### src/rtl/dmem_access_ctrl.sv
// dmem_access_ctrl
// Sequences MEM-stage loads and stores over a valid/ready request channel and
// a valid-only response channel to a variable-latency data memory. The
// pipeline is frozen through `stall` until the access finishes. Load data and
// the completion pulse reach writeback together in a single DONE cycle.
//
// Optional feature: define DMEM_TIMEOUT_EN to build the REQ+WAIT watchdog.
// When the watchdog is enabled, an access still open after TIMEOUT_CYCLES
// cycles is aborted. The abort completes with err = 1 and rdata_m = 0.
// When it is not enabled, err is tied low and the controller waits
// indefinitely.
module dmem_access_ctrl #(
    parameter int WIDTH          = 32,
    parameter int TIMEOUT_CYCLES = 255,
    parameter int CNT_W          = 8
) (
    input  logic             clk,
    input  logic             rst,
    input  logic             mem_valid_m,
    input  logic             mem_write_m,
    input  logic [WIDTH-1:0] addr_m,
    input  logic [WIDTH-1:0] wdata_m,
    output logic             stall,
    output logic [WIDTH-1:0] rdata_m,
    output logic             done_m,
    output logic             req_valid,
    output logic             req_write,
    output logic [WIDTH-1:0] req_addr,
    output logic [WIDTH-1:0] req_wdata,
    input  logic             req_ready,
    input  logic             resp_valid,
    input  logic [WIDTH-1:0] resp_data,
    output logic             err
);

    typedef enum logic [1:0] {
        IDLE = 2'd0,
        REQ  = 2'd1,
        WAIT = 2'd2,
        DONE = 2'd3
    } state_t;

    state_t             state_q;
    logic               req_valid_q;
    logic               req_write_q;
    logic [WIDTH-1:0]   req_addr_q;
    logic [WIDTH-1:0]   req_wdata_q;
    logic [WIDTH-1:0]   rdata_q;
    logic               done_q;

    logic               start;
    logic               in_flight;
    logic               complete;
    logic               expire;

    // The counter must be able to reach TIMEOUT_CYCLES-1. If a configuration
    // cannot do that, it shows up in the elaborated hierarchy as this marker
    // block.
    if ((CNT_W < 1) || ((CNT_W < 31) && ((1 << CNT_W) <= TIMEOUT_CYCLES))) begin : g_cnt_w_too_small
    end

    // A new access is taken only from IDLE. In DONE the completing
    // instruction is still on mem_valid_m and must not be issued again.
    assign start     = (state_q == IDLE) && mem_valid_m;
    assign in_flight = (state_q == REQ) || (state_q == WAIT);

    // Normal completion has two forms. A store completes when its request is
    // accepted, because writes are posted. A load completes when its
    // response arrives while in WAIT. A response seen in any other state is
    // ignored.
    assign complete = ((state_q == REQ) && req_ready && req_write_q) ||
                      ((state_q == WAIT) && resp_valid);

`ifdef DMEM_TIMEOUT_EN
    logic [CNT_W-1:0] cnt_q;
    logic [CNT_W-1:0] cnt_d;
    logic             err_q;

    assign cnt_d  = cnt_q + CNT_W'(1);
    assign expire = in_flight && (cnt_q == CNT_W'(TIMEOUT_CYCLES - 1));

    // Count cycles spent in REQ+WAIT. The count restarts when a new access is captured.
    always_ff @(posedge clk or posedge rst) begin
        if (rst) begin
            cnt_q <= '0;
        end else if (start) begin
            cnt_q <= '0;
        end else if (in_flight) begin
            cnt_q <= cnt_d;
        end
    end

    // Flag an abort for its DONE cycle. A completion in the same cycle wins.
    always_ff @(posedge clk or posedge rst) begin
        if (rst) begin
            err_q <= 1'b0;
        end else begin
            err_q <= expire && !complete;
        end
    end

    assign err = err_q;
`else
    assign expire = 1'b0;
    assign err    = 1'b0;
`endif

    // Access sequencer. Every output is registered here, except stall.
    always_ff @(posedge clk or posedge rst) begin
        if (rst) begin
            state_q     <= IDLE;
            req_valid_q <= 1'b0;
            req_write_q <= 1'b0;
            req_addr_q  <= '0;
            req_wdata_q <= '0;
            rdata_q     <= '0;
            done_q      <= 1'b0;
        end else begin
            done_q <= 1'b0;
            case (state_q)
                IDLE: begin
                    if (mem_valid_m) begin
                        req_write_q <= mem_write_m;
                        req_addr_q  <= addr_m;
                        req_wdata_q <= wdata_m;
                        req_valid_q <= 1'b1;
                        state_q     <= REQ;
                    end
                end
                REQ: begin
                    // req_* are held here until the memory takes the request.
                    if (complete) begin
                        req_valid_q <= 1'b0;
                        done_q      <= 1'b1;
                        state_q     <= DONE;
                    end else if (expire) begin
                        req_valid_q <= 1'b0;
                        rdata_q     <= '0;
                        done_q      <= 1'b1;
                        state_q     <= DONE;
                    end else if (req_ready) begin
                        req_valid_q <= 1'b0;
                        state_q     <= WAIT;
                    end
                end
                WAIT: begin
                    if (complete) begin
                        rdata_q <= resp_data;
                        done_q  <= 1'b1;
                        state_q <= DONE;
                    end else if (expire) begin
                        rdata_q <= '0;
                        done_q  <= 1'b1;
                        state_q <= DONE;
                    end
                end
                DONE: begin
                    state_q <= IDLE;
                end
                default: begin
                    state_q <= IDLE;
                end
            endcase
        end
    end

    // The stall is combinational. The pipeline then freezes in the same
    // cycle that an access shows up in IDLE.
    assign stall     = start || in_flight;

    assign req_valid = req_valid_q;
    assign req_write = req_write_q;
    assign req_addr  = req_addr_q;
    assign req_wdata = req_wdata_q;
    assign rdata_m   = rdata_q;
    assign done_m    = done_q;

endmodule

### config.mk
export PLATFORM = asap7
export DESIGN_NAME = dmem_access_ctrl
export DESIGN_NICKNAME = d
export VERILOG_FILES = /design/src/rtl/dmem_access_ctrl.sv
export SDC_FILE = /design/constraint.sdc
export NUM_CORES = 1
export LEC_CHECK = 0
export ABC_AREA = 1
export BUFFER_PORTS_ARGS = -buffer_cell BUFx2_ASAP7_75t_R
export CAP_MARGIN = 20
export CORE_MARGIN = 1
export CORE_UTILIZATION = 30
export CORNER = TC
export DETAILED_ROUTE_END_ITERATION = 10
export MAX_ROUTING_LAYER = M5
export PLACE_DENSITY_LB_ADDON = 0.12
export SLEW_MARGIN = 15
export SYNTH_ARGS = -nofsm -noshare
export SYNTH_HDL_FRONTEND = slang
export SYNTH_SLANG_ARGS = --single-unit
export TNS_END_PERCENT = 50
### constraint.sdc
# times in ps, capacitances in fF
create_clock -name clk -period 371 [get_ports clk]
set_input_delay 0 -clock clk [delete_from_list [all_inputs] [get_ports clk]]
set_output_delay 0 -clock clk [all_outputs]
set_load 1 [all_outputs]
==> impl_metrics.toml, run 1 <==
[cts]
numCtsBuffers = 9
cts_resized = 0
cts.clk_slew.worst_paths_ps = 28
hold_buffers = 172
cts_sinks = 101
cts.path.max_buffers = 2
cts_root_buffer = "BUFx4"
tritoncts = "done"
clock_latency_ps = 66
htreeDepth = 3
cts_setup_buffers = 0

[yosys]
avgSynthCellArea_sq_um = 0.1532
syn-cell-area_sq_um = 67.72
synth_xor_area_frac = 0
yosysWarnings = 1
synthCells = 442
synth_fa_ha_area_frac = 0
synth-simple-area-share = 0.1404
synth_compound_area_frac = 0.1765
synth_cell_types = 19
synth_comb_area_leader = "compound AO/OA/AOI/OAI gates"
yosysSeqAreaShare = 0.5653
synth-seq-cells = 101

[drt]
vias = 6191
drt_iter0_drc = 62
wl_per_cell_microns = 1.329
vias_per_cell = 5.033
drc_errors = 0
wl_microns = 1635
dr.pass1.iters = 2
ant_nets = 0

[finish]
areaGrowthSynthToFinish_pct = 72.62
multi_input_area_sq_um = 21.46
num_antenna_cells = 0
mostFrequentLayoutCell = "BUFx2"
drive_above_1_share = 0.5420
register_area_sq_um = 38.29
fillers = 1224
fin_nets = 1217
mostFrequentLayoutCells = "BUFx2 (582), INVx1 (104), DFFASRHQNx1 (101), TIEHIx1 (101), NAND2x1 (99)"

[sta]
period_share = 1.017
hold_slack_ps = -47.19
fin_ws_ps = -6.185
final.setup_skew_ps = 4.250
fin_crit_ps = 377.2
finalSetupTns_ps = -64.05
slew_headroom = 0.01315
final_max_slew_viol_count = 0
grt_setup_unrepaired = "false"
setup_violations = 16
hold_viol_final = 65
fmax_mhz = 2651
tightest_slew_ps = 315.8

[global_routing]
grt_pass1_vias = 5521
grt.total_usage = 0.08574
grt_pass1_wl_microns = 2462
gr-total-overflow = 0
grt_start_max_net_pins = 92

[hold_path]
hold_class = "input port to flip-flop"

[status]
violations = "negative hold slack, negative setup slack"
status = "finished with violations"

[worst_setup_path]
r2r_setup_slack_ps = -6
start_kind = "flip-flop"
cp.required_ps = 434
cp.arrival_ps = 440
endpoint_kind = "flip-flop"
crit_fanout = 91
criticalPathCategory = "flip-flop to flip-flop"

[placed_design]
routabilityCongestion = 0.5696
place_hpwl_microns = 1099
portBuffers = 201

[floorplanning]
dieArea_sq_um = 289.8
die_x_microns = 17.02
core-area_sq_um = 222.1
die_h_microns = 17.02
ios = 203
rows = 55
start_util = 0.3049

[pwr]
fin_total_pwr_mw = 1.713
p_leak_nw = 87.12
ir_drop_mv = 5.160
power.density_nw_per_um2 = 14650

[flow_run]
maxCapViolCount = 0
## worst max-delay path, cell delays in order, from the launching register on
cell and delay (ps):
DFFASRHQNx1 93, AND3x1 37, BUFx10 35, NAND2x1 45, BUFx2 29, OAI21x1 10, BUFx2 29
## registers in the layout (all words and copies together), names as in the netlist
| signal | cells |
|---|---|
| state_q | 2 |
| rdata_m | 32 |
| req_addr | 32 |
| req_write | 1 |
| req_valid | 1 |
| done_m | 1 |
| req_wdata | 32 |
## Yosys cell counts
cell type	instances	share of area
OR3x1	2	0.0026
BUFx12f	3	0.012
NAND2x1	99	0.13
AO31x2	1	0.0034
AO21x1	1	0.0013
BUFx6f	11	0.024
BUFx2	2	0.0022
OAI21x1	98	0.17
TIELOx1	1	0.00065
INVx1	105	0.068
INVx2	1	0.00086
AO21x2	1	0.0015
BUFx3	8	0.010
NOR2x1	2	0.0026
OA21x2	1	0.0015
DFFASRHQNx1	101	0.57
AND3x1	2	0.0026
TIEHIx1	1	0.00065
NAND3x1	2	0.0047
## layout make-up
cell class                 count  area share
multi-input combinational    209      0.1836
tap                          110     0.02744
inverter                     106     0.04004
clock inverter                 4    0.003243
tie                          102     0.03816
clock buffer                  12     0.01147
timing repair buffer         586      0.3685
sequential                   101      0.3275
## path summary, 6_finish.rpt
check | startpoint | end | depth (start not counted)
min in group asynchronous | rst | req_addr[28] | 2
worst min register to register | rdata_m[12] | rdata_m[12] | 1
worst max register to register | state_q[0] | req_addr[10] | 6
max in group asynchronous | rst | req_write | 3
worst min-delay path | resp_data[12] | rdata_m[12] | 3
worst max-delay path | state_q[0] | req_addr[10] | 6
## stage by stage
step	setup slack (ps)	instance area, sq um	utilization	hold slack (ps)	instances
2_1_floorplan	102.8	72.10	-	6.745	542
3_3_place_gp	104.5	87.48	0.3938	25.36	834
3_5_place_dp	98.46	87.48	0.3938	25.87	834
4_1_cts	47.84	101.7	0.4580	-52.75	1022
5_1_grt	28.25	116.9	0.5263	-50.50	1230
6_report	-6.185	116.9	0.5263	-47.19	1230
## kinds of logic after synthesis
family	after synthesis
flops	101
compound gates	102
buf+inv	130
simple gates	107
other cells	2
## metal layers
layer / vias to the layer above / GRT usage / wire [microns]
M1: 2550 / - / -
M2: 3236 / 0.1394 / 589
M3: 291 / 0.1236 / 781
M4: 114 / 0.03315 / 168
M5: 0 / 0.03008 / 96
M6: 0 / - / 0
M7: - / - / 0
## power breakdown
group,internal (mW),total [mW],switching (mW),leakage [nW]
Clock,0.0706,0.180,0.110,2.08
Sequential,0.547,0.678,0.131,17.3
Combinational,0.481,0.854,0.373,67.7
No activity file was read; power rests on OpenSTA's default activity.
==> inputs of run 2 (changes only) <==
--- a/config.mk
+++ b/config.mk
@@ -13,8 +13,7 @@
 export CORNER = TC
 export DETAILED_ROUTE_END_ITERATION = 10
 export MAX_ROUTING_LAYER = M5
-export PLACE_DENSITY_LB_ADDON = 0.12
-export SLEW_MARGIN = 15
+export SLEW_MARGIN = 20
 export SYNTH_ARGS = -nofsm -noshare
 export SYNTH_HDL_FRONTEND = slang
 export SYNTH_SLANG_ARGS = --single-unit
==> run 2 against run 1 <==
  * The run ends with negative hold slack unresolved
  * Routed wire length rose by 2.3%
  * Sequential share of layout area rose by 0.14 points
  * Global-route usage is 0.17 points lower
  * Critical path depth up 1
  * Count of clock-buffer cells in the layout is 2 lower
  * Clock skew up 0.12 ps
  * Largest cell class unchanged
  * Largest power group unchanged
==> impl_metrics.toml, run 2 (synthesis results as in run 1) <==
[status]
status = "finished with violations"
violations = "negative hold slack"

[drt]
drt-m2-wl_microns = 581
vias = 6258
wl_microns = 1673
vias_per_cell = 5.104
ant_nets = 0
dr.pass1.iters = 3
route.m4.wl_microns = 178
wl_m3_microns = 811
drc_errors = 0
drt_iter0_drc = 64
wl_per_cell_microns = 1.365

[sta]
finalSetupTns_ps = 0
hold_slack_ps = -48.77
grt_setup_unrepaired = "false"
fmax_mhz = 3236
slew_headroom = 0.3775
hold_viol_final = 57
period_share = 0.8330
fin_crit_ps = 309.0
setup_violations = 0
final_max_slew_viol_count = 0
final.setup_skew_ps = 4.370
tightest_slew_ps = 199.2

[worst_setup_path]
crit_top_cell = "BUFx2"
r2r_end = "rdata_m[8]"
criticalPathCategory = "flip-flop to flip-flop"
path_buf_inv = 4
cp.required_ps = 420
endpoint_kind = "flip-flop"
path_delay_family = "buffers and inverters"
start_kind = "flip-flop"
crit_slowest_cell = "DFFASRHQNx1"
worstRegToRegCells = 7
rr_startpoint = "state_q[1]"
max_stage_delay_ps = 88
r2r_setup_slack_ps = 62
worstPathCellList = "INVx2 -> AND3x1 -> BUFx10 -> NAND2x1 -> BUFx2 -> OAI21x1 -> BUFx2"
crit_fanout = 65
cp.arrival_ps = 358

[cts]
cts_sinks = 101
htreeDepth = 3
cts_root_buffer = "BUFx4"
tritoncts = "done"
cts.path.max_buffers = 2
cts.clk_slew.worst_paths_ps = 30
clock_latency_ps = 65
numCtsBuffers = 9

[floorplanning]
die_x_microns = 17.02
ios = 203
die_h_microns = 17.02
core-area_sq_um = 222.1
rows = 55
start_util = 0.3049
dieArea_sq_um = 289.8

[global_routing]
grt_pass1_wl_microns = 2414
grt_pass1_vias = 5359
grt_start_max_net_pins = 78
gr-total-overflow = 0
grt.total_usage = 0.08402

[finish]
layoutNonFillerInstCount = 1226
multi_input_area_sq_um = 21.46
drive_above_1_share = 0.5403
num_antenna_cells = 0
areaGrowthSynthToFinish_pct = 71.86
mostFrequentLayoutCell = "BUFx2"
fin_nets = 1215
mostFrequentLayoutCells = "BUFx2 (581), INVx1 (104), DFFASRHQNx1 (101), TIEHIx1 (101), NAND2x1 (99)"
final_area_sq_um = 116.4
register_area_sq_um = 38.29
fillers = 1184

[placed_design]
routabilityCongestion = 0.5686
placed_cell_area_sq_um = 87.45
place_hpwl_microns = 1034
portBuffers = 201
dpl.cell_count = 833

[pwr]
ir_drop_mv = 4.173
p_leak_nw = 86.54
power.density_nw_per_um2 = 14450

[hold_path]
hold_class = "input port to async pin"

[flow_run]
maxCapViolCount = 0
run 2: worst max-delay path by stage:
stage / cells after the start / from / endpoint / slack, ps
2_1_floorplan: 1 / rst / done_m / 103
3_3_place_gp: 5 / state_q[1] / rdata_m[3] / 114
3_5_place_dp: 5 / state_q[1] / rdata_m[1] / 112
4_1_cts: 4 / state_q[0] / stall / 53
5_1_grt: 4 / state_q[0] / stall / 52
6_report: 7 / state_q[1] / rdata_m[8] / 62
run 2: where the power goes:
part	internal, mW	switching, mW	total (mW)
logic	0.475	0.372	0.847
clock network	0.0516	0.106	0.158
registers	0.547	0.130	0.678
run 2: worst register-to-register path: stages, from the launching register on:
cell         delay [ps]
DFFASRHQNx1          88
INVx2                27
AND3x1               32
BUFx10               36
NAND2x1              53
BUFx2                26
OAI21x1               8
BUFx2                24
run 2: stage by stage:
step / hold slack [ps] / worst slack, ps / total power [mW] / utilization
after CTS: -52.46 / 53.05 / 1.547 / 0.4561
after global routing: -49.60 / 52.00 / 1.759 / 0.5240
after floorplan: 6.745 / 102.8 / 1.067 / -
after global placement: 25.26 / 113.7 / 1.270 / 0.3937
final: -48.77 / 61.97 / 1.682 / 0.5240
after detailed placement: 25.65 / 112.1 / 1.274 / 0.3937
run 2: area by class of cell:
type	count	share of cell area
flip-flops and latches	101	0.3289
tie cells	102	0.03833
repair buffers	584	0.3693
inverters	106	0.04021
clock buffers	10	0.008518
clock inverters	4	0.002756
multi-input cells	209	0.1844
well taps	110	0.02756
run 2: timing repair:
action / CTS / global route
hold buffers: 172 / 207
hold endpoints to repair: 152 / 109
gates resized for setup: 0 / 0
setup endpoints to repair: 0 / 0
setup buffers: 0 / 0
run 2: per-layer routing:
layer  vias up  part of all wire  GRT usage
M1        2544                 -          -
M6           0                 0          -
M5           0             0.060    0.03235
M7           -                 0          -
M3         342              0.48     0.1210
M2        3256              0.35     0.1332
M4         116              0.11    0.03356
==> inputs of run 3 (changes only) <==
--- a/config.mk
+++ b/config.mk
@@ -5,7 +5,7 @@
 export SDC_FILE = /design/constraint.sdc
 export NUM_CORES = 1
 export LEC_CHECK = 0
-export ABC_AREA = 1
+export ABC_AREA = 0
 export BUFFER_PORTS_ARGS = -buffer_cell BUFx2_ASAP7_75t_R
 export CAP_MARGIN = 20
 export CORE_MARGIN = 1
==> constraint.sdc (replaced) <==
# times in ps, capacitances in fF
create_clock -name clk -period 310 [get_ports clk]
set_input_delay 0 -clock clk [delete_from_list [all_inputs] [get_ports clk]]
set_output_delay 0 -clock clk [all_outputs]
set_load 1 [all_outputs]
==> run 3 against run 2 <==
  * The run now ends clean
  * Final cell count down 0.98%
  * Count of clock-buffer cells in the layout up 1
  * Register-to-register slack lost 34 ps
  * Synthesized cell count is 7.2% higher
  * Routed wire length increased by 11%
  * Sequential power grew 19%
  * Critical path depth shrank 3
  * Clock skew grew 0.26 ps
  * Combinational power is 20% higher
  * Die area up 0.80%
  * Clock power rose by 33%
  * Core utilization decreased by 1.2 points
  * Critical endpoint is now req_addr[5]
==> impl_metrics.toml, run 3 <==
[worst_setup_path]
cp.required_ps = 359
r2r_setup_slack_ps = 28
criticalPathCategory = "flip-flop to flip-flop"
path_delay_family = "flip-flops"
path_buf_inv = 2
r2r_end = "req_addr[5]"
cp.arrival_ps = 331
endpoint_kind = "flip-flop"
worstPathCellList = "NAND3x2 -> BUFx10 -> OA21x2 -> BUFx2"
start_kind = "flip-flop"
worstRegToRegCells = 4
max_stage_delay_ps = 103
crit_start = "state_q[1]"
crit_slowest_cell = "DFFASRHQNx1"
crit_fanout = 33
rr_startpoint = "state_q[1]"

[sta]
final_max_slew_viol_count = 0
finalSetupTns_ps = 0
hold_slack_ps = 3.334
tightest_slew_ps = 106.6
setup_violations = 0
grt_setup_unrepaired = "false"
slew_headroom = 0.6670
final.setup_skew_ps = 4.631
fmax_mhz = 3550
period_share = 0.9086
hold_viol_final = 0
fin_crit_ps = 281.7

[cts]
htreeDepth = 3
cts_sinks = 101
cts.path.max_buffers = 2
tritoncts = "done"
cts_resized = 0
clock_latency_ps = 66
numCtsBuffers = 9
cts_root_buffer = "BUFx4"
cts.clk_slew.worst_paths_ps = 30

[hold_path]
holdPathEnd = "rdata_m[2]"
hold_class = "input port to flip-flop"
min_from = "resp_valid"
hold_depth = 5

[yosys]
synth.most_common_cell = "INVx1"
synth_top_cells_by_count = "INVx1 (133), DFFASRHQNx1 (101), OA21x2 (66)"
synth-seq-cells = 101
yosys.area.top_type = "DFFASRHQNx1"
synth_flop_cell = "DFFASRHQNx1"
ys_async_sr_fraction = 1.000
synthCells = 474
synthDominantCellAreaShare = 0.5603
synthTopCellsByArea = "DFFASRHQNx1 (56%), OA21x2 (9.9%), INVx1 (8.5%), NAND2x1 (8.3%), AOI21x1 (5.6%)"
synth_cell_types = 21
syn-cell-area_sq_um = 68.34
yosysWarnings = 1
avgSynthCellArea_sq_um = 0.1442
yosysSeqAreaShare = 0.5603

[status]
status = "finished, final reports clean"

[global_routing]
gr-total-overflow = 0
grt.total_usage = 0.09085
grt_pass1_vias = 5575
grt_start_max_net_pins = 47
grt_pass1_wl_microns = 2592

[floorplanning]
die_h_microns = 17.09
start_util = 0.3054
dieArea_sq_um = 292.1
core-area_sq_um = 223.7
die_x_microns = 17.09
ios = 203
rows = 55

[pwr]
internal-power_mw = 1.326
p_switching_uw = 710.2
combPwrFrac = 0.501
p_sw_frac = 0.3487
clock_power_share = 0.103
ir_drop_mv = 4.616
power.density_nw_per_um2 = 17770
fin_total_pwr_mw = 2.037
p_leak_nw = 82.87
power_frac_seq = 0.396

[finish]
num_antenna_cells = 0
drive_above_1_share = 0.5707
areaGrowthSynthToFinish_pct = 67.72
final_util = 0.5123
mostFrequentLayoutCells = "BUFx2 (532), INVx1 (132), DFFASRHQNx1 (101), TIEHIx1 (101), OA21x2 (66)"
mostFrequentLayoutCell = "BUFx2"
layoutNonFillerInstCount = 1214
fin_nets = 1202

[drt]
drc_errors = 0
vias_per_cell = 5.319
vias = 6457
ant_nets = 0
wl_per_cell_microns = 1.530
dr.pass1.iters = 3
drt_iter0_drc = 60
wl_microns = 1857

[flow_run]
maxCapViolCount = 0

[placed_design]
place_hpwl_microns = 1163
portBuffers = 201
dpl.cell_count = 869
routabilityCongestion = 0.5593
==> run 3: cell count changes after synthesis, moves of 7 or more <==
cell and delta:
AND4x1 +32, AOI21x1 +33, BUFx2 +14, BUFx6f -7, INVx1 +28, NAND2x1 -34, OA21x2 +65, OAI21x1 -95
==> run 3: power by group through the flow <==
stage | Combinational, mW | Clock, mW | Sequential, mW
2_1_floorplan | 0.576 | 0 | 0.796
3_3_place_gp | 0.806 | 0 | 0.821
3_5_place_dp | 0.811 | 0 | 0.819
4_1_cts | 0.967 | 0.216 | 0.808
5_1_grt | 1.07 | 0.226 | 0.820
6_report | 1.02 | 0.210 | 0.807
==> run 3: how the worst max path moves through the flow <==
| stage | to | slack, ps | cells after the start |
|---|---|---|---|
| floorplan | done_m | 42 | 1 |
| global placement | req_addr[24] | 56 | 3 |
| detailed placement | req_addr[26] | 52 | 3 |
| CTS | req_addr[23] | 33 | 4 |
| global route | req_addr[5] | 20 | 4 |
| finish | req_addr[5] | 28 | 4 |
==> run 3: timing repair <==
| item | 4_1_cts | 5_1_grt |
|---|---|---|
| setup buffers | 0 | 0 |
| hold buffers | 180 | 150 |
| hold endpoints to repair | 145 | 142 |
==> run 3: through the flow <==
stage / area [sq um] / setup slack, ps
final: 114.6 / 28.35
after global routing: 114.6 / 19.69
after CTS: 103.7 / 32.91
after detailed placement: 88.97 / 51.73
after global placement: 88.97 / 56.38
after floorplan: 72.71 / 41.84
==> run 3: logic make-up (layout without fill, tap and decap cells) <==
group	after synthesis	in the layout	share of synthesized area
buffers and inverters	165	695	0.1351
other	2	102	0.001280
and+or+nand+nor	101	101	0.1391
AOI/OAI and AO/OA	105	105	0.1643
DFF	101	101	0.5603
==> run 3: worst register-to-register path: cells and delay by family (launching register included) <==
family / cells / stage delay, ps
AOI/OAI and AO/OA: 1 / 35
buffers and inverters: 2 / 68
DFF: 1 / 103
and+or+nand+nor: 1 / 59
==> run 3: per-layer routing <==
metal  routed length, microns  share of wire  global-route usage
M2                        644           0.35              0.1512
M6                          0              0                   -
M7                          0              0                   -
M4                        223           0.12             0.03807
M3                        892           0.48              0.1311
M5                         96          0.052             0.02459
==> run 3: layout make-up <==
type | count | area (sq um)
Clock inverter | 4 | 0.3937
Inverter | 135 | 5.992
Timing Repair Buffer | 545 | 40.34
Fill cell | 1126 | 109.1
Clock buffer | 11 | 1.196
Sequential cell | 101 | 38.29
Tie cell | 102 | 4.461
Multi-Input combinational cell | 206 | 20.73
Tap cell | 110 | 3.208
